$ cat src/rtl/hazard_pkg.sv
// Shared types and constants for the decode-stage register hazard scoreboard.
package hazard_pkg;

  localparam int unsigned NREG = 32;
  localparam int unsigned RW   = 5;

  localparam logic STG_E = 1'b0;
  localparam logic STG_M = 1'b1;

  typedef struct packed {
    logic valid;
    logic stage;
    logic load;
  } entry_t;

endpackage

$ cat src/rtl/hazard_scoreboard_if.sv
// Issue-point and decode-stage signals between the pipeline control path and the scoreboard.
interface hazard_scoreboard_if #(
  parameter int unsigned NREG = 32,
  parameter int unsigned RW   = 5
) ();

  logic            issue_en;
  logic            issue_regwrite;
  logic            issue_memtoreg;
  logic [RW-1:0]   issue_writereg;
  logic            flushE;
  logic [RW-1:0]   rsD;
  logic [RW-1:0]   rtD;
  logic            usesrsD;
  logic            usesrtD;
  logic            branchD;
  logic            stallD;
  logic [NREG-1:0] busy;

  modport master (
    output issue_en, issue_regwrite, issue_memtoreg, issue_writereg, flushE,
    output rsD, rtD, usesrsD, usesrtD, branchD,
    input  stallD, busy
  );

  modport slave (
    input  issue_en, issue_regwrite, issue_memtoreg, issue_writereg, flushE,
    input  rsD, rtD, usesrsD, usesrtD, branchD,
    output stallD, busy
  );

endinterface

$ cat src/rtl/scoreboard_entry.sv
// Pending-write tracker for one architectural register: issue into E, age E->M->retired.
module scoreboard_entry
  import hazard_pkg::*;
(
  input  logic   clk,
  input  logic   reset,
  input  logic   issue,
  input  logic   load,
  input  logic   flush,
  output entry_t entry
);

  entry_t entry_q, entry_d;

  always_comb begin
    entry_d = entry_q;
    if (issue) begin
      // Newest writer wins, even over an entry retiring from M on this edge.
      entry_d = '{valid: 1'b1, stage: STG_E, load: load};
    end else if (entry_q.valid) begin
      if (entry_q.stage == STG_E && !flush) begin
        entry_d.stage = STG_M;
      end else begin
        entry_d = '0;
      end
    end
  end

  always_ff @(posedge clk or negedge reset) begin
    if (!reset) begin
      entry_q <= '0;
    end else begin
      entry_q <= entry_d;
    end
  end

  assign entry = entry_q;

endmodule

$ cat src/rtl/hazard_scoreboard.sv
// Tracks in-flight E/M register writes and stalls decode on hazards forwarding cannot cover.
module hazard_scoreboard #(
  parameter int unsigned NREG = hazard_pkg::NREG,
  parameter int unsigned RW   = hazard_pkg::RW
) (
  input logic               clk,
  input logic               reset,
  hazard_scoreboard_if.slave sb
);
  import hazard_pkg::*;

  entry_t          ent [NREG];
  logic            issue_fire;
  logic [NREG-1:0] busy_vec;
  logic            stall_rs;
  logic            stall_rt;

  assign issue_fire = sb.issue_en & sb.issue_regwrite & ~sb.flushE &
                      (sb.issue_writereg != '0);

  assign ent[0] = '0;

  for (genvar r = 1; r < NREG; r++) begin : g_entry
    scoreboard_entry u_entry (
      .clk   (clk),
      .reset (reset),
      .issue (issue_fire && (sb.issue_writereg == RW'(r))),
      .load  (sb.issue_memtoreg),
      .flush (sb.flushE),
      .entry (ent[r])
    );
  end

  always_comb begin
    busy_vec = '0;
    for (int unsigned r = 0; r < NREG; r++) begin
      busy_vec[r] = ent[r].valid;
    end
  end

  // Branches compare in D and only see M-forwarded values, so they wait longer.
  function automatic logic src_stall(entry_t e, logic branch);
    return e.valid &&
           ((e.stage == STG_E && (e.load || branch)) ||
            (e.stage == STG_M && e.load && branch));
  endfunction

  always_comb begin
    stall_rs = sb.usesrsD && (sb.rsD != '0) && src_stall(ent[sb.rsD], sb.branchD);
    stall_rt = sb.usesrtD && (sb.rtD != '0) && src_stall(ent[sb.rtD], sb.branchD);
  end

  assign sb.stallD = stall_rs | stall_rt;
  assign sb.busy   = busy_vec;

endmodule

$ cat src/flat_wrapper.sv
// flat-port wrapper written by rule: the top's interface ports become plain ports
module hazard_scoreboard_flat import hazard_pkg::*;
#(
  parameter int unsigned NREG = hazard_pkg::NREG,
  parameter int unsigned RW   = hazard_pkg::RW
)
  (clk, reset, sb_issue_en, sb_issue_regwrite, sb_issue_memtoreg, sb_issue_writereg, sb_flushE, sb_rsD, sb_rtD, sb_usesrsD, sb_usesrtD, sb_branchD, sb_stallD, sb_busy);
  hazard_scoreboard_if #(.NREG(NREG), .RW(RW)) sb_i ();
  input logic clk;
  input logic reset;
  input wire logic [$bits(sb_i.issue_en)-1:0] sb_issue_en;
  input wire logic [$bits(sb_i.issue_regwrite)-1:0] sb_issue_regwrite;
  input wire logic [$bits(sb_i.issue_memtoreg)-1:0] sb_issue_memtoreg;
  input wire logic [$bits(sb_i.issue_writereg)-1:0] sb_issue_writereg;
  input wire logic [$bits(sb_i.flushE)-1:0] sb_flushE;
  input wire logic [$bits(sb_i.rsD)-1:0] sb_rsD;
  input wire logic [$bits(sb_i.rtD)-1:0] sb_rtD;
  input wire logic [$bits(sb_i.usesrsD)-1:0] sb_usesrsD;
  input wire logic [$bits(sb_i.usesrtD)-1:0] sb_usesrtD;
  input wire logic [$bits(sb_i.branchD)-1:0] sb_branchD;
  output wire logic [$bits(sb_i.stallD)-1:0] sb_stallD;
  output wire logic [$bits(sb_i.busy)-1:0] sb_busy;
  assign sb_i.issue_en = sb_issue_en;
  assign sb_i.issue_regwrite = sb_issue_regwrite;
  assign sb_i.issue_memtoreg = sb_issue_memtoreg;
  assign sb_i.issue_writereg = sb_issue_writereg;
  assign sb_i.flushE = sb_flushE;
  assign sb_i.rsD = sb_rsD;
  assign sb_i.rtD = sb_rtD;
  assign sb_i.usesrsD = sb_usesrsD;
  assign sb_i.usesrtD = sb_usesrtD;
  assign sb_i.branchD = sb_branchD;
  assign sb_stallD = sb_i.stallD;
  assign sb_busy = sb_i.busy;
  hazard_scoreboard #(.NREG(NREG), .RW(RW)) u_core (.clk(clk), .reset(reset), .sb(sb_i));
endmodule
$ cat config.mk
export PLATFORM = asap7
export DESIGN_NAME = hazard_scoreboard_flat
export DESIGN_NICKNAME = d
export VERILOG_FILES = /design/src/rtl/hazard_pkg.sv /design/src/rtl/hazard_scoreboard_if.sv /design/src/rtl/scoreboard_entry.sv /design/src/rtl/hazard_scoreboard.sv /design/src/flat_wrapper.sv
export SDC_FILE = /design/constraint.sdc
export NUM_CORES = 1
export LEC_CHECK = 0
export BUFFER_PORTS_ARGS = -buffer_cell BUFx2_ASAP7_75t_R
export CAP_MARGIN = 20
export CORE_MARGIN = 1
export CORE_UTILIZATION = 60
export CORNER = TC
export CTS_CLUSTER_DIAMETER = 8
export DETAILED_ROUTE_END_ITERATION = 8
export MAX_ROUTING_LAYER = M5
export PLACE_DENSITY_LB_ADDON = 0.05
export SLEW_MARGIN = 0
export SYNTH_ARGS = -nofsm -noshare
export SYNTH_HDL_FRONTEND = slang
export SYNTH_SLANG_ARGS = --single-unit
$ cat constraint.sdc
# times in ps, capacitances in fF
create_clock -name clk -period 379 [get_ports clk]
set_input_delay 37.9 -clock clk [delete_from_list [all_inputs] [get_ports clk]]
set_output_delay 37.9 -clock clk [all_outputs]
set_load 1 [all_outputs]
$ cat asap7_excerpts/config.mk
# Excerpt of asap7/config.mk
# The design's config.mk overrides what is set with ?=.
export DONT_USE_CELLS          = *x1p*_ASAP7* *xp*_ASAP7*
export DONT_USE_CELLS          += SDF* ICG*
export IO_PLACER_H             ?= M4
export IO_PLACER_V             ?= M5
export PLACE_DENSITY ?= 0.60
export MIN_ROUTING_LAYER       ?= M2
export MIN_CLK_ROUTING_LAYER   ?= M4
export MAX_ROUTING_LAYER       ?= M7
$ cat asap7_excerpts/tech.lef
# Excerpt of asap7/lef/asap7_tech_1x_201209.lef
LAYER M1
  TYPE ROUTING ;
  DIRECTION VERTICAL ;
  PITCH 0.036 ;
  WIDTH 0.018 ;
END M1
LAYER M2
  TYPE ROUTING ;
  DIRECTION HORIZONTAL ;
  WIDTH 0.018 ;
  PITCH 0.045 0.036 ;
END M2
LAYER M3
  TYPE ROUTING ;
  DIRECTION VERTICAL ;
  PITCH 0.036 ;
  WIDTH 0.018 ;
END M3
LAYER M4
  TYPE ROUTING ;
  DIRECTION HORIZONTAL ;
  PITCH 0.048 ;
  WIDTH 0.024 ;
END M4
LAYER M5
  TYPE ROUTING ;
  DIRECTION VERTICAL ;
  PITCH 0.048 ;
  WIDTH 0.024 ;
END M5
LAYER M6
  TYPE ROUTING ;
  DIRECTION HORIZONTAL ;
  PITCH 0.064 ;
  WIDTH 0.032 ;
END M6
LAYER M7
  TYPE ROUTING ;
  DIRECTION VERTICAL ;
  PITCH 0.064 ;
  WIDTH 0.032 ;
  TYPE ROUTING ;
  DIRECTION VERTICAL ;
END M7
# Excerpt of asap7/lef/asap7sc7p5t_28_R_1x_220121a.lef
SITE asap7sc7p5t
  CLASS CORE ;
  SIZE 0.054 BY 0.270 ;
END asap7sc7p5t
$ cat asap7_excerpts/setRC.tcl
# Excerpt of asap7/setRC.tcl
# kohm/um and fF/um, for estimates until the routed wires are extracted.
set_layer_rc -layer M2 -resistance 4.62311E-02 -capacitance 1.84542E-01
set_layer_rc -layer M3 -resistance 3.63251E-02 -capacitance 1.53955E-01
set_layer_rc -layer M4 -resistance 2.03083E-02 -capacitance 1.89434E-01
set_layer_rc -layer M5 -resistance 1.93005E-02 -capacitance 1.71593E-01
set_layer_rc -layer M6 -resistance 1.18619E-02 -capacitance 1.76146E-01
set_layer_rc -layer M7 -resistance 1.25311E-02 -capacitance 1.47030E-01
set_wire_rc -signal -resistance 3.23151E-02 -capacitance 1.73323E-01
set_wire_rc -clock -resistance 5.13971E-02 -capacitance 1.44549E-01
$ cat asap7_excerpts/cells.lib
/* An excerpt, not the whole library; the values are those that the flow read. It holds, for a
   selection of cell families, the type with the most total area after synthesis of the first run.
   Some cells of the worst setup path after synthesis of the first run are included. Some of that
   path's arcs have their delay table, with only the index points near the path's slews and loads.
   Of an arc's conditions, only those that set its delay on the path are kept. Further tables are
   examples, with their first few index points only. Units and nominal conditions, the same in each
   file, are given once. Other cells, attributes and tables are omitted. */
/* asap7/lib/NLDM/asap7sc7p5t_AO_RVT_TT_nldm_211120.lib.gz */
library (asap7sc7p5t_AO_RVT_TT_nldm_211120) {
  delay_model : table_lookup;
  capacitive_load_unit (1,ff);
  leakage_power_unit : "1pW";
  time_unit : "1ps";
  voltage_unit : "1V";
  nom_temperature : 25;
  nom_voltage : 0.7;
  operating_conditions (PVT_0P7V_25C) {
    process : 1;
    temperature : 25;
    voltage : 0.7;
  }
  lu_table_template (delay_template_7x7_x1) {
    variable_1 : input_net_transition;
    variable_2 : total_output_net_capacitance;
  }
  cell (AO21x1_ASAP7_75t_R) {
    area : 0.08748;
    leakage_power () {
      value : 121.333;
    }
    pin (Y) {
      direction : output;
      function : "(A1 * A2) + (B)";
    }
    pin (A1) {
      direction : input;
      capacitance : 0.556025;
      rise_capacitance : 0.556025;
      fall_capacitance : 0.547479;
    }
    pin (A2) {
      direction : input;
      capacitance : 0.57002;
      rise_capacitance : 0.57002;
      fall_capacitance : 0.56961;
    }
    pin (B) {
      direction : input;
      capacitance : 0.570737;
      rise_capacitance : 0.56451;
      fall_capacitance : 0.570737;
    }
  }
  cell (AO221x1_ASAP7_75t_R) {
    area : 0.1458;
    pin (Y) {
      direction : output;
      function : "(A1 * A2) + (B1 * B2) + (C)";
      timing () {
        related_pin : "A2";
        timing_sense : positive_unate;
        timing_type : combinational;
        when : "(A1 * B1 * !B2 * !C)";
        cell_fall (delay_template_7x7_x1) {
          index_1 ("5, 10");
          index_2 ("0.72, 1.44");
          values ( \
            "29.4369, 33.0056", \
            "30.7324, 34.3262" \
          );
        }
      }
    }
    pin (A1) {
      direction : input;
      capacitance : 0.47191;
      rise_capacitance : 0.464921;
      fall_capacitance : 0.47191;
    }
    pin (A2) {
      direction : input;
      capacitance : 0.437606;
      rise_capacitance : 0.435392;
      fall_capacitance : 0.437606;
    }
    pin (B1) {
      direction : input;
      capacitance : 0.517836;
      rise_capacitance : 0.517645;
      fall_capacitance : 0.517836;
    }
    pin (B2) {
      direction : input;
      capacitance : 0.484954;
      rise_capacitance : 0.484954;
      fall_capacitance : 0.479405;
    }
    pin (C) {
      direction : input;
      capacitance : 0.481658;
      rise_capacitance : 0.475252;
      fall_capacitance : 0.481658;
    }
  }
}
/* asap7/lib/NLDM/asap7sc7p5t_OA_RVT_TT_nldm_211120.lib.gz */
library (asap7sc7p5t_OA_RVT_TT_nldm_211120) {
  lu_table_template (delay_template_7x7_x1) {
    variable_1 : input_net_transition;
    variable_2 : total_output_net_capacitance;
  }
  cell (OA211x2_ASAP7_75t_R) {
    area : 0.11664;
    leakage_power () {
      value : 158.446;
    }
    pin (Y) {
      direction : output;
      function : "(A1 * B * C) + (A2 * B * C)";
      timing () {
        related_pin : "A2";
        timing_sense : positive_unate;
        timing_type : combinational;
        cell_fall (delay_template_7x7_x1) {
          index_1 ("10, 20");
          index_2 ("1.44, 2.88");
          values ( \
            "32.887, 36.8456", \
            "35.7935, 39.7477" \
          );
        }
      }
    }
    pin (A1) {
      direction : input;
      capacitance : 0.488092;
      rise_capacitance : 0.483123;
      fall_capacitance : 0.488092;
    }
    pin (A2) {
      direction : input;
      capacitance : 0.516908;
      rise_capacitance : 0.516651;
      fall_capacitance : 0.516908;
    }
    pin (B) {
      direction : input;
      capacitance : 0.393812;
      rise_capacitance : 0.393812;
      fall_capacitance : 0.387549;
    }
    pin (C) {
      direction : input;
      capacitance : 0.404454;
      rise_capacitance : 0.404454;
      fall_capacitance : 0.395856;
    }
  }
}
/* asap7/lib/NLDM/asap7sc7p5t_SEQ_RVT_TT_nldm_220123.lib */
library (asap7sc7p5t_SEQ_RVT_TT_nldm_220123) {
  lu_table_template (delay_template_7x7) {
    variable_1 : input_net_transition;
    variable_2 : total_output_net_capacitance;
  }
  power_lut_template (passive_power_template_7x1) {
    variable_1 : input_transition_time;
  }
  cell (DFFASRHQNx1_ASAP7_75t_R) {
    area : 0.37908;
    leakage_power () {
      value : 288.555;
    }
    pin (QN) {
      direction : output;
      function : "IQN";
      timing () {
        related_pin : "CLK";
        timing_sense : non_unate;
        timing_type : rising_edge;
        cell_fall (delay_template_7x7) {
          index_1 ("5, 10");
          index_2 ("2.88, 5.76");
          values ( \
            "67.2161, 80.6453", \
            "68.9454, 82.3745" \
          );
        }
      }
    }
    pin (CLK) {
      direction : input;
      capacitance : 0.462899;
      rise_capacitance : 0.462899;
      fall_capacitance : 0.461096;
      internal_power () {
        when : "(!D * !RESETN * !SETN * !QN)";
        rise_power (passive_power_template_7x1) {
          index_1 ("5, 10, 20");
          values ( \
            "0.267014, 0.264108, 0.259228" \
          );
        }
      }
    }
    pin (D) {
      direction : input;
      capacitance : 0.561679;
      rise_capacitance : 0.561679;
      fall_capacitance : 0.558755;
    }
    pin (RESETN) {
      direction : input;
      capacitance : 0.73979;
      rise_capacitance : 0.73979;
      fall_capacitance : 0.737324;
    }
    pin (SETN) {
      direction : input;
      capacitance : 1.07945;
      rise_capacitance : 1.07724;
      fall_capacitance : 1.07945;
    }
    ff (IQN,IQNN) {
      clear : "!SETN";
      clocked_on : "CLK";
      next_state : "!D";
      preset : "!RESETN";
    }
  }
}
/* asap7/lib/NLDM/asap7sc7p5t_SIMPLE_RVT_TT_nldm_211120.lib.gz */
library (asap7sc7p5t_SIMPLE_RVT_TT_nldm_211120) {
  lu_table_template (delay_template_7x7_x1) {
    variable_1 : input_net_transition;
    variable_2 : total_output_net_capacitance;
  }
  power_lut_template (power_template_7x7_x1) {
    variable_1 : input_transition_time;
    variable_2 : total_output_net_capacitance;
  }
  cell (AND2x2_ASAP7_75t_R) {
    area : 0.08748;
    pin (Y) {
      direction : output;
      function : "(A * B)";
      timing () {
        related_pin : "A";
        timing_sense : positive_unate;
        timing_type : combinational;
        cell_fall (delay_template_7x7_x1) {
          index_1 ("10, 20, 40");
          index_2 ("1.44, 2.88, 5.76");
          values ( \
            "21.725, 24.9537, 30.1952", \
            "25.4196, 28.5315, 33.8085", \
            "32.0602, 35.2617, 40.5906" \
          );
        }
      }
    }
    pin (A) {
      direction : input;
      capacitance : 0.483326;
      rise_capacitance : 0.483326;
      fall_capacitance : 0.470103;
    }
    pin (B) {
      direction : input;
      capacitance : 0.526322;
      rise_capacitance : 0.526025;
      fall_capacitance : 0.526322;
    }
  }
  cell (NAND2x1_ASAP7_75t_R) {
    area : 0.08748;
    leakage_power () {
      value : 91.2355;
    }
    pin (Y) {
      direction : output;
      function : "(!A) + (!B)";
      internal_power () {
        related_pin : "B";
        rise_power (power_template_7x7_x1) {
          index_1 ("5, 10, 20");
          index_2 ("0.72, 1.44, 2.88");
          values ( \
            "0.193895, 0.201608, 0.207855", \
            "0.186267, 0.19231, 0.1993", \
            "0.178721, 0.183319, 0.190284" \
          );
        }
      }
    }
    pin (A) {
      direction : input;
      capacitance : 0.990183;
      rise_capacitance : 0.990183;
      fall_capacitance : 0.953971;
    }
    pin (B) {
      direction : input;
      capacitance : 0.990331;
      rise_capacitance : 0.988843;
      fall_capacitance : 0.990331;
    }
  }
}
# == After elaboration in Yosys (flattened, before gate mapping) ==
# Cells that the tools add are included.
# word_totals
inputBits,24
ff_bits,93
wordCells,471
# op_classes
eq_ne,62
order_cmp,2
reduce_logical,144
n_mux,130
n_bitwise,40
# op_table
operator,n
2-to-1 mux 3 bit,66
== test 5 bit (second input constant),16
logical AND 1 bit,74
2-to-1 mux 1 bit,62
inequality test 2 bit (second input constant),31
AND reduction 2 bit,31
nonzero test 2 bit,31
== test 5 x 4 -> 1 bit (second input constant),8
NOT 1 bit,34
binary-select mux 3 bit (select 5 bit),2
== test 5 x 3 -> 1 bit (second input constant),4
nonzero test 5 bit,3
>= comparator 6 bit (second input constant),2
NOT 5 -> 6 bit,2
== test 5 x 2 -> 1 bit (second input constant),2
== test 5 x 1 -> 1 bit (second input constant),1
logical OR 1 bit,4
bitwise AND 1 bit,3
zero test 1 bit,1
OR 1 bit,1

# == Depth between registers and ports, before layout ==
# Gate-level depths: netlist of the first run.
# depth
word_depth,10
ltp_mapped,9

# == Cells and area by module ==
# Synthesis of the first run repeated with hierarchy kept, for this count alone.
# unflattened
cells_unflattened,872
hier_area_um2,106.478
# modules_own_cells
module,cells_each,instances,area_per_inst_um2
scoreboard_entry,15,31,2.231
hazard_scoreboard,407,1,37.325

# == Worst setup path before layout of the first run ==
# No wires, ideal clock.
# synth_path
kind,reg-to-output
from,"register u_core.g_entry[29].u_entry.entry_q, in the netlist u_core.g_entry[29].u_entry.entry[1]"
to,output sb_stallD
path_slack_ps,79.7
n_path_buf,0
t_arrival_ps,261.4
path_stages_with_launch,8
path_cell_list,DFFASRHQNx1 > AND2x2 > AO21x1 > AO221x1 > OA211x2 > MAJx2 > AO32x1 > AO211x2
# synth_via
elab_chain_len,9
# synth_rtl
item,line_no,source
from (decl),scoreboard_entry.sv:13,"entry_t entry_q, entry_d;"
from (signal assigned),scoreboard_entry.sv:33,entry_q <= entry_d;
"binary-select mux 3 bit (select 5 bit), on equally long branches","hazard_scoreboard.sv:49, hazard_scoreboard.sv:50",
"2-to-1 mux 3 bit, on equally long branches (2 in a row)","hazard_scoreboard.sv:49, hazard_scoreboard.sv:50",
logical AND 1 bit / NOT 1 bit (equally long branches),"hazard_scoreboard.sv:45, hazard_scoreboard.sv:44",
"logical AND 1 bit, on equally long branches","hazard_scoreboard.sv:45, hazard_scoreboard.sv:44",
logical OR 1 bit,hazard_scoreboard.sv:44,((e.stage == STG_E && (e.load || branch)) ||
logical AND 1 bit,hazard_scoreboard.sv:43,return e.valid &&
"logical AND 1 bit, on equally long branches","hazard_scoreboard.sv:49, hazard_scoreboard.sv:50",
OR 1 bit (*),hazard_scoreboard.sv:53,assign sb.stallD = stall_rs | stall_rt;
to (decl),flat_wrapper.sv:21,output wire logic [$bits(sb_i.stallD)-1:0] sb_stallD;
# Every way passes the cells marked *; elsewhere a longest branch is shown, timed or not. The select of a mux whose other input is x is not followed.

# == Worst setup path after layout of the first run ==
# Same ends and word-level chain as after synthesis.

# == Cells and area after synthesis of the first run, for the excerpt's cell types ==
# synth_cells_by_type
cell_type,n,area_um2
DFFASRHQNx1,93,35.254
NAND2x1,129,11.285
OA211x2,72,8.398
AO21x1,93,8.136
AND2x2,24,2.100
AO221x1,1,0.146
other types (26),437,34.788
all cells,849,100.106

# == Cell delays on the worst setup path before layout of the first run ==
# No wires, ideal clock.
# synth_launch
kind,reg-to-output
launch_clk_at_ps,0.0
# synth_arcs
cell_type,arc,edge_in_out,input_slew_ps,fanout,load_cap_fF,arc_delay_ps
DFFASRHQNx1,CLK->QN,rise->fall,0.0,5,3.15,66.7
AND2x2,A->Y,fall->fall,39.9,1,0.57,30.1
AO21x1,B->Y,fall->fall,8.2,1,0.44,20.4
AO221x1,A2->Y,fall->fall,8.7,1,0.52,29.4
OA211x2,A2->Y,fall->fall,11.1,1,1.13,32.3
MAJx2,B->Y,fall->fall,14.5,1,0.44,28.9
AO32x1,B1->Y,fall->fall,8.9,1,0.86,29.9
AO211x2,C->Y,fall->fall,12.9,1,1.00,23.7
# synth_path_end
t_arrival_ps,261.4
required_time_ps,341.1
path_slack_ps,79.7

==> metrics.csv, run 1 <==
stage;metric;value;unit
run_status;status;complete, but fails checks;
run_status;failing checks;setup timing;
drt;DR pass1 iterations;4;
timing;period utilisation layout;106;%
layout;multi-input logic area;52.1;µm²
setup_path;FF-to-FF path depth;5;
power;leakage power;78.6;nW
cts;CTS tree;built;
logic_synthesis;area leader, netlist;DFFASRHQNx1;
logic_synthesis;ys async rst share;100;%
job;MaxCap Viol Count;0;
grt;first-pass GRT wire length;3.64;mm
power;Cell Pwr Density;5870;mW/mm²
die;FP Rows;47;
setup_path;r2r setup slk;196;ps
logic_synthesis;Main synth FF type;DFFASRHQNx1;
timing;fmax;2.50;GHz
cts;Worst-Skew Late Latency;67;ps
layout;fillers;955;
layout;max FFs per register;93;
logic_synthesis;register bit total from synthesis;93;
die;I/O pins;57;
hold_path;Hold WC Path Type;input pin to async pin;
placed_design;DP Area;106;µm²
grt;gr ovfl total;0;
setup_path;critical path launch point type;register;
layout;share of layout cells above drive strength 1;26.6;%
timing;relative slew slack;40.8;%
cts;Worst-path clk slew;29;ps
timing;Max Slew Vio Count;0;
layout;post-route cell area;108;µm²
setup_path;R2R Path End;u_core.g_entry[29].u_entry.entry[1];
timing;setup ws final;-21.0;ps
logic_synthesis;sequential fraction of the synthesis area;35.2;%
drt;Post-DRT Antenna Nets;0;
setup_path;Worst Path Arrival;362;ps
logic_synthesis;largest cells by area after synthesis;DFFASRHQNx1 35%, NAND2x1 11%, OA211x2 8.4%, AO21x1 8.1%, INVx1 5.7%;
layout;Area Growth Syn to Fin;7.86;%
setup_path;Worst Path Max Fanout;3;
logic_synthesis;cell area after synthesis;100;µm²
timing;final hold violations;0;
logic_synthesis;top-count cell post-synth;INVx1;
drt;final wirelength;2.32;mm
timing;setup violators final;1;
drt;initial DRC count;289;
timing;Clock Skew;4.41;ps
timing;minimum clock period;400;ps
grt;GR Util All Layers;16.4;%
drt;via count;8000;
timing;Slew @ Worst Pin;189;ps
timing;RSZ-0062 raised after global routing;yes;
placed_design;GP Congestion;0.666;
drt;drt drc;0;
cts;Root Buffer;BUFx4;
drt;wire length on M2;872;µm
timing;setup TNS;-21.0;ps
setup_path;critical path class;register to primary output;
die;die area;222;µm²
drt;wire per inst;2.22;µm
logic_synthesis;Synth cell types;32;
power;Worst VDD drop;1810;µV
layout;# diodes;0;
setup_path;Crit. End Element;primary output;
layout;Post-layout nets;967;
placed_design;IO Port Bufs;55;
cts;CTS Sinks;93;
grt;number of global-route vias before repair;7254;
cts;H-tree depth;3;
placed_design;hpwl dp;1.73;mm
logic_synthesis;Synth Warn #;1;
logic_synthesis;post-synth top area share;35.2;%
drt;DR WL M3;1.11;mm
drt;WL M4;289;µm
cts;number of CTS-inserted buffers;9;
logic_synthesis;commonest cells in the netlist;130 x INVx1, 129 x NAND2x1, 93 x AO21x1, 93 x DFFASRHQNx1, 72 x OA211x2;
drt;drt via density;7.68;
placed_design;pre-CTS WS;30.9;ps
die;Die X;14.9;µm
layout;Storage cell area;35.3;µm²
logic_synthesis;Syn Inst Count;849;
setup_path;Critical R2R Launch;u_core.g_entry[29].u_entry.entry[1];
grt;largest net degree at the start of global routing;94;
die;Die Y-Extent;14.9;µm
cts;Longest Clk Path Bufs;2;
setup_path;Critical Path RT;341;ps
die;Initial Util;61.4;%
logic_synthesis;Syn Area/Cell;0.118;µm²
die;area of the core;163;µm²
-- stage by stage --
| step | cells | utilization, % | hold slack (ps) | total power, mW |
|---|---|---|---|---|
| 5_1_grt | 1042 | 66.2 | 4.49 | 0.653 |
| 4_1_cts | 1042 | 66.2 | 9.72 | 0.632 |
| 2_1_floorplan | 941 | - | 16.7 | 0.414 |
| 6_report | 1042 | 66.2 | 7.85 | 0.634 |
| 3_5_place_dp | 1023 | 64.8 | 74.2 | 0.445 |
| 3_3_place_gp | 1023 | 64.8 | 73.2 | 0.441 |
-- where the power goes --
| part | switching (mW) | internal [mW] |
|---|---|---|
| Clock | 0.103 | 0.0871 |
| Sequential | 0.0310 | 0.220 |
| Combinational | 0.101 | 0.0919 |
-- metal layers --
metal | global-route usage (%) | share of wire, %
M2 | 31.9 | 38
M7 | - | 0
M4 | 2.09 | 12
M6 | - | 0
M3 | 24.9 | 48
M5 | 2.74 | 1.8
-- logic make-up (layout without fill, tap and decap cells) --
kind of cell	count (synthesis)	in the layout	share of synthesized area [%]
AND/OR/NAND/NOR	299	299	26.3
buffers and inverters	214	221	12.7
flip-flops	93	93	35.2
AO/OA/AOI/OAI	237	237	25.1
adder cells (fa/ha/maj)	4	4	0.524
other	2	94	0.0874
-- worst max-delay path by stage --
stage	startpoint	end	slack (ps)
floorplan	u_core.g_entry[29].u_entry.entry[1]	sb_stallD	80
global placement	sb_rsD[1]	sb_stallD	36
detailed placement	sb_rsD[1]	sb_stallD	31
CTS	u_core.g_entry[25].u_entry.entry[1]	sb_stallD	-22
global route	u_core.g_entry[25].u_entry.entry[1]	sb_stallD	-31
finish	u_core.g_entry[29].u_entry.entry[1]	sb_stallD	-21
-- area by class of cell --
class                           instances  area share, %
Clock buffer                           13           1.55
Clock inverter                          3          0.270
Inverter                              133           5.43
Multi-Input combinational cell        540           48.2
Sequential cell                        93           32.6
Tap cell                               94           2.54
Tie cell                               94           3.81
Timing Repair Buffer                   72           5.54
-- what timing repair did --
action | 4_1_cts | 5_1_grt
setup buffers | 2 | 0
setup endpoints to repair | 1 | 1
pin swaps | 4 | 3
hold endpoints to repair | 2 | 0
hold buffers | 1 | 0
resized for setup | 1 | 0
-- cells in the final DEF, fill, tap and decap left out, types with 9 or more instances in the layout --
cell type,count
AND2x2,24
AND3x1,57
AO21x1,93
BUFx2,54
BUFx3,10
BUFx4,9
DFFASRHQNx1,93
INVx1,130
NAND2x1,129
NOR2x1,28
OA211x2,72
OA21x2,52
OR3x1,45
OR4x1,11
TIEHIx1,93
-- critical path, cell delays in order, from the launching register on --
cell and delay (ps):
DFFASRHQNx1 75, AND2x2 30, AO21x1 23, AO221x1 31, OA211x2 32, MAJx2 28
AO32x1 32, AO211x2 25, BUFx3 18
(Power assumes the default switching activity.)
==> inputs of run 2 (changes only) <==
--- a/config.mk
+++ b/config.mk
@@ -5,6 +5,7 @@
 export SDC_FILE = /design/constraint.sdc
 export NUM_CORES = 1
 export LEC_CHECK = 0
+export ABC_AREA = 1
 export BUFFER_PORTS_ARGS = -buffer_cell BUFx2_ASAP7_75t_R
 export CAP_MARGIN = 20
 export CORE_MARGIN = 1
==> constraint.sdc (replaced) <==
# times in ps, capacitances in fF
create_clock -name clk -period 445 [get_ports clk]
set_input_delay 44.5 -clock clk [delete_from_list [all_inputs] [get_ports clk]]
set_output_delay 44.5 -clock clk [all_outputs]
set_load 1 [all_outputs]
==> metrics.csv, run 2 <==
stage;metric;value;unit;change
drt;DR pass1 iterations;4;;unchanged
drt;Post-DRT Antenna Nets;0;;unchanged
power;Worst VDD drop;1970;µV;+8.8%
logic_synthesis;Syn Inst Count;918;;+8.1%
cts;Root Buffer;BUFx4;;
logic_synthesis;top-count cell post-synth;NOR2x1;;
drt;initial DRC count;149;;-48%
timing;minimum clock period;387;ps;
timing;Max Slew Vio Count;0;;unchanged
die;FP Rows;49;;+4.3%
logic_synthesis;Synth cell types;35;;+9.4%
setup_path;Crit. End Element;primary output;;
cts;number of CTS-inserted buffers;9;;unchanged
timing;period utilisation layout;87.0;%;
die;die area;242;µm²;+8.6%
drt;WL M4;309;µm;+6.9%
layout;Area Growth Syn to Fin;6.52;%;
logic_synthesis;register bit total from synthesis;93;;unchanged
timing;final hold violations;0;;unchanged
job;MaxCap Viol Count;0;;unchanged
power;Cell Pwr Density;5080;mW/mm²;-14%
drt;highest routing layer actually used;M5;;
logic_synthesis;ys async rst share;100;%;unchanged
die;Die Y-Extent;15.5;µm;+4.2%
logic_synthesis;largest cells by area after synthesis;DFFASRHQNx1 32%, NOR2x1 11%, NAND2x1 9.0%, OAI21x1 8.4%, AOI21x1 6.6%;;
hold_path;Hold WC Path Type;input pin to async pin;;
placed_design;GP Congestion;0.650;;-2.3%
layout;fillers;1095;;+15%
run_status;status;complete, no violations;;
logic_synthesis;sequential fraction of the synthesis area;32.0;%;-3.2 points
drt;drt via density;7.12;;-7.2%
layout;post-route cell area;117;µm²;+8.6%
grt;gr ovfl total;0;;unchanged
drt;wire per inst;2.24;µm;+0.70%
timing;fmax;2.58;GHz;
layout;Post-layout nets;1043;;+7.9%
logic_synthesis;Synth Warn #;1;;unchanged
drt;DR WL M3;1.21;mm;+8.2%
die;area of the core;179;µm²;+9.5%
setup_path;critical path class;input pin to primary output;;
logic_synthesis;post-synth top area share;32.0;%;-3.2 points
layout;# diodes;0;;unchanged
placed_design;hpwl dp;1.96;mm;+14%
placed_design;pre-CTS WS;60.5;ps;+29.6 ps
placed_design;IO Port Bufs;55;;unchanged
cts;CTS tree;built;;
layout;max FFs per register;93;;unchanged
setup_path;critical path launch point type;input pin;;
layout;share of layout cells above drive strength 1;17.8;%;-8.8 points
logic_synthesis;Main synth FF type;DFFASRHQNx1;;
cts;Worst-Skew Late Latency;68;ps;about the same
cts;cts repair resizes;0;;-1
grt;largest net degree at the start of global routing;58;;-38%
cts;CTS Sinks;93;;unchanged
die;Initial Util;61.6;%;+0.27 points
timing;setup TNS;0;ps;+21.0 ps
drt;final wirelength;2.51;mm;+8.3%
drt;wire length on M2;950;µm;+8.9%
timing;Clock Skew;5.60;ps;+1.19 ps
timing;setup ws final;58.0;ps;+79.0 ps
logic_synthesis;cell area after synthesis;110;µm²;+10%
timing;Slew @ Worst Pin;190;ps;+0.796 ps
setup_path;Critical Path RT;401;ps;+59 ps
cts;H-tree depth;3;;unchanged
die;I/O pins;57;;unchanged
layout;Storage cell area;35.3;µm²;unchanged
timing;relative slew slack;40.6;%;-0.25 points
layout;multi-input logic area;61.9;µm²;+19%
setup_path;Worst Path Arrival;343;ps;-20 ps
cts;Worst-path clk slew;31;ps;+2 ps
timing;setup violators final;0;;-1
logic_synthesis;area leader, netlist;DFFASRHQNx1;;
cts;Longest Clk Path Bufs;2;;unchanged
drt;drt drc;0;;unchanged
die;Die X;15.5;µm;+4.2%
logic_synthesis;commonest cells in the netlist;134 x NOR2x1, 121 x INVx1, 113 x NAND2x1;;
grt;number of global-route vias before repair;7107;;-2.0%
timing;WHS;7.21;ps;-0.644 ps
layout;commonest non-fill, non-tap cells in the layout;134 x NOR2x1, 121 x INVx1, 113 x NAND2x1, 93 x DFFASRHQNx1, 93 x TIEHIx1;;
layout;most common cell after layout, fill and taps aside;NOR2x1;;
timing;RSZ-0062 raised after global routing;no;;
power;leakage power;86.1;nW;+9.6%
logic_synthesis;Syn Area/Cell;0.120;µm²;+1.7%
grt;GR Util All Layers;16.6;%;+0.23 points
drt;via count;7987;;-0.16%
setup_path;Worst Path Max Fanout;11;;+8
grt;first-pass GRT wire length;3.89;mm;+7.0%
placed_design;DP Area;115;µm²;+9.1%
[run 2: changes by cell type after synthesis, moves of 16 or more]
cell	change
AND2x2	+19
AND3x1	-40
AO21x1	-17
AOI21x1	+62
BUFx2	-18
NAND2x1	-16
NOR2x1	+106
OA211x2	-62
OA21x2	-28
OAI21x1	+77
OAI22x1	+17
OR3x1	-37
[run 2: worst max-delay path, cell delays in order]
cell and delay (ps):
BUFx2 43, INVx1 23, BUFx3 34, NAND2x1 43, OAI21x1 21, NOR3x1 18, NOR2x1 20, NOR2x1 15
AOI21x1 12, NOR2x1 16, OAI21x1 14, NAND2x2 14, BUFx2 19
[run 2: timing repair]
action                    CTS  global route
hold endpoints to repair    7             0
setup buffers               0             0
hold buffers                1             0
[run 2: cell type report]
type                    count  area share (%)
tie cells                  94            3.51
inverters                 130            5.11
repair buffers             68            4.54
well taps                  98            2.44
clock inverters             3           0.261
clock buffers              12            1.31
flip-flops and latches     93            30.1
multi-input cells         623            52.8
[run 2: kinds of logic after synthesis]
group / after synthesis / share of synthesized area, %
AOI/OAI and AO/OA: 279 / 27.9
buffers and inverters: 200 / 11.7
DFF: 93 / 32.0
other: 2 / 0.0794
and+or+nand+nor: 344 / 28.3
[run 2: worst paths after layout]
path	cells after the start	to	slack, ps	from
max	13	sb_stallD	58	sb_rsD[1]
min	2	u_core.g_entry[5].u_entry.entry[2]	7	reset
max reg2reg	4	u_core.g_entry[14].u_entry.entry[1]	251	u_core.g_entry[14].u_entry.entry[2]
min reg2reg	1	u_core.g_entry[5].u_entry.entry[0]	55	u_core.g_entry[5].u_entry.entry[0]
max in group asynchronous	3	u_core.g_entry[9].u_entry.entry[0]	316	reset
min in group clk	2	u_core.g_entry[18].u_entry.entry[0]	21	sb_issue_memtoreg
[run 2: report_power, final]
group	switching (mW)	total, mW	internal (mW)	leakage, nW
combinational	0.118	0.187	0.0688	68.9
sequential	0.0354	0.251	0.216	14.9
clock	0.0883	0.157	0.0689	2.38
total	0.242	0.595	0.353	86.1
[run 2: layer usage]
metal | global-route usage, % | up-vias
M7 | - | -
M6 | - | 0
M5 | 2.47 | 0
M4 | 3.38 | 51
M3 | 24.8 | 514
M2 | 31.9 | 4383
M1 | - | 3039
[run 2: stage by stage]
stage	total power [mW]	cells	util, %
after floorplan	0.415	1010	-
after global placement	0.441	1105	64.6
after detailed placement	0.442	1105	64.6
after CTS	0.595	1121	65.7
after global routing	0.614	1121	65.7
final	0.595	1121	65.7
==> inputs of run 3 (changes only) <==
--- a/config.mk
+++ b/config.mk
@@ -14,7 +14,8 @@
 export CTS_CLUSTER_DIAMETER = 8
 export DETAILED_ROUTE_END_ITERATION = 8
 export MAX_ROUTING_LAYER = M5
-export PLACE_DENSITY_LB_ADDON = 0.05
+export PLACE_DENSITY = 0.81
+export RECOVER_POWER = 25
 export SLEW_MARGIN = 0
 export SYNTH_ARGS = -nofsm -noshare
 export SYNTH_HDL_FRONTEND = slang
==> metrics.csv, run 3 (synthesized netlist as in run 2, its figures left out) <==
stage;metric;value;unit;change
drt;DR WL M3;1.22;mm;+1.3%
cts;post-CTS setup buffers;0;;unchanged
setup_path;Critical Path RT;401;ps;about the same
layout;# diodes;0;;unchanged
drt;initial DRC count;147;;-1.3%
drt;drt via density;7.36;;+3.3%
power;Cell Pwr Density;5180;mW/mm²;+2.1%
timing;Max Slew Vio Count;0;;unchanged
hold_path;Hold WC Path Type;input pin to register;;
timing;fmax;2.54;GHz;-1.7%
timing;minimum clock period;394;ps;+6.74 ps
cts;Root Buffer;BUFx4;;
timing;setup violators final;0;;unchanged
drt;drt drc;0;;unchanged
die;I/O pins;57;;unchanged
timing;relative slew slack;13.8;%;-27 points
die;Initial Util;61.6;%;unchanged
placed_design;GP Congestion;0.683;;+5.1%
layout;max FFs per register;93;;unchanged
setup_path;Worst Path Arrival;349;ps;+7 ps
die;area of the core;179;µm²;unchanged
cts;Post-CTS Hold Fix Bufs;0;;-1
die;FP Rows;49;;unchanged
run_status;status;complete, no violations;;
drt;Post-DRT Antenna Nets;0;;unchanged
timing;RSZ-0062 raised after global routing;no;;
setup_path;Worst Path Max Fanout;23;;+12
setup_path;critical path launch point type;input pin;;
layout;post-layout util;65.8;%;+0.18 points
cts;number of CTS-inserted buffers;9;;unchanged
setup_path;critical path class;input pin to primary output;;
cts;CTS Sinks;93;;unchanged
timing;setup TNS;0;ps;unchanged
layout;share of layout cells above drive strength 1;18.0;%;+0.16 points
cts;Worst-path clk slew;29;ps;-2 ps
placed_design;hpwl dp;1.94;mm;-1.3%
cts;CTS tree;built;;
setup_path;Critical R2R Launch;u_core.g_entry[14].u_entry.entry[2];;
power;Worst VDD drop;1940;µV;-1.4%
setup_path;worst setup path startpoint;sb_rtD[0];;
drt;wire per inst;2.22;µm;-0.97%
timing;period utilisation layout;88.5;%;+1.5 points
timing;Clock Skew;4.43;ps;-1.17 ps
placed_design;IO Port Bufs;55;;unchanged
drt;DR pass1 iterations;4;;unchanged
grt;number of global-route vias before repair;7181;;+1.0%
setup_path;Crit. End Element;primary output;;
timing;Slew @ Worst Pin;276;ps;+85.8 ps
layout;Post-layout nets;1044;;+0.096%
drt;WL M4;312;µm;+0.97%
drt;via count;8267;;+3.5%
cts;Worst-Skew Late Latency;68;ps;about the same
cts;H-tree depth;3;;unchanged
drt;highest routing layer actually used;M5;;
drt;final wirelength;2.49;mm;-0.80%
timing;final hold violations;0;;unchanged
grt;GR Util All Layers;16.4;%;-0.22 points
power;Tot Pwr;610;µW;+2.4%
hold_path;hold path startpoint;sb_issue_memtoreg;;
power;leakage power;86.6;nW;+0.51%
layout;Area Growth Syn to Fin;6.81;%;
job;MaxCap Viol Count;0;;unchanged
die;die area;242;µm²;unchanged
grt;first-pass GRT wire length;3.86;mm;-0.64%
layout;commonest non-fill, non-tap cells in the layout;134 x NOR2x1, 121 x INVx1, 113 x NAND2x1, 93 x DFFASRHQNx1, 93 x TIEHIx1;;
layout;most common cell after layout, fill and taps aside;NOR2x1;;
drt;wire length on M2;913;µm;-3.9%
die;Die Y-Extent;15.5;µm;unchanged
grt;gr ovfl total;0;;unchanged
layout;fillers;1036;;-5.4%
grt;largest net degree at the start of global routing;57;;-1.7%
cts;cts repair resizes;0;;unchanged
die;Die X;15.5;µm;unchanged
cts;Longest Clk Path Bufs;2;;unchanged
-- run 3: cell types whose count changed in the layout (fill, tap and decap cells not counted) --
cell / previous run / this run
BUFx3: 11 / 12
BUFx6f: 1 / 2
BUFx8: 0 / 1
INVx4: 3 / 2
-- run 3: area by class of cell --
class | count | area (µm²) | share of cell area [%]
Multi-Input combinational cell | 623 | 61.9 | 52.6
Sequential cell | 93 | 35.3 | 30.0
Inverter | 130 | 5.99 | 5.10
Timing Repair Buffer | 69 | 5.35 | 4.55
Tie cell | 94 | 4.11 | 3.50
Tap cell | 98 | 2.86 | 2.43
Clock buffer | 14 | 1.91 | 1.62
Clock inverter | 2 | 0.219 | 0.186
-- run 3: power by group --
group / internal, mW / switching, mW
Clock: 0.0845 / 0.0864
Sequential: 0.216 / 0.0354
Combinational: 0.0688 / 0.119
Total: 0.369 / 0.240
-- run 3: metrics by stage --
| step | instances | hold slack [ps] | cell area [µm²] | worst slack [ps] |
|---|---|---|---|---|
| 6_report | 1123 | 20.9 | 118 | 51.2 |
| 5_1_grt | 1123 | 18.5 | 118 | 46.0 |
| 4_1_cts | 1123 | 2.18 | 118 | 61.6 |
| 3_5_place_dp | 1107 | 56.2 | 115 | 62.1 |
| 3_3_place_gp | 1107 | 56.0 | 115 | 66.1 |
| 2_1_floorplan | 1010 | 23.3 | 114 | 164 |
-- run 3: worst max-delay path, cell delays in order --
cell     delay [ps]
BUFx2            43
INVx6            43
NOR2x2           43
NAND2x1          16
NAND2x1          17
OAI21x1          12
NOR2x1           19
OAI21x1          13
NAND2x1          19
NOR2x1           13
OAI21x1          20
NAND2x2          10
BUFx2            21
-- run 3: metal layers --
metal	GRT usage (%)	vias up
M1	-	3042
M2	32.0	4549
M3	24.8	628
M4	2.72	48
M5	2.15	0
M6	-	0
M7	-	-
-- run 3: path summary, 6_finish.rpt --
check | slack (ps) | endpoint | cells after the start
min in group asynchronous | 23 | u_core.g_entry[22].u_entry.entry[1] | 1
max | 51 | sb_stallD | 13
min | 21 | u_core.g_entry[18].u_entry.entry[0] | 2
max in group asynchronous | 300 | u_core.g_entry[10].u_entry.entry[1] | 2
max reg2reg | 257 | u_core.g_entry[14].u_entry.entry[1] | 4
min reg2reg | 55 | u_core.g_entry[30].u_entry.entry[0] | 1
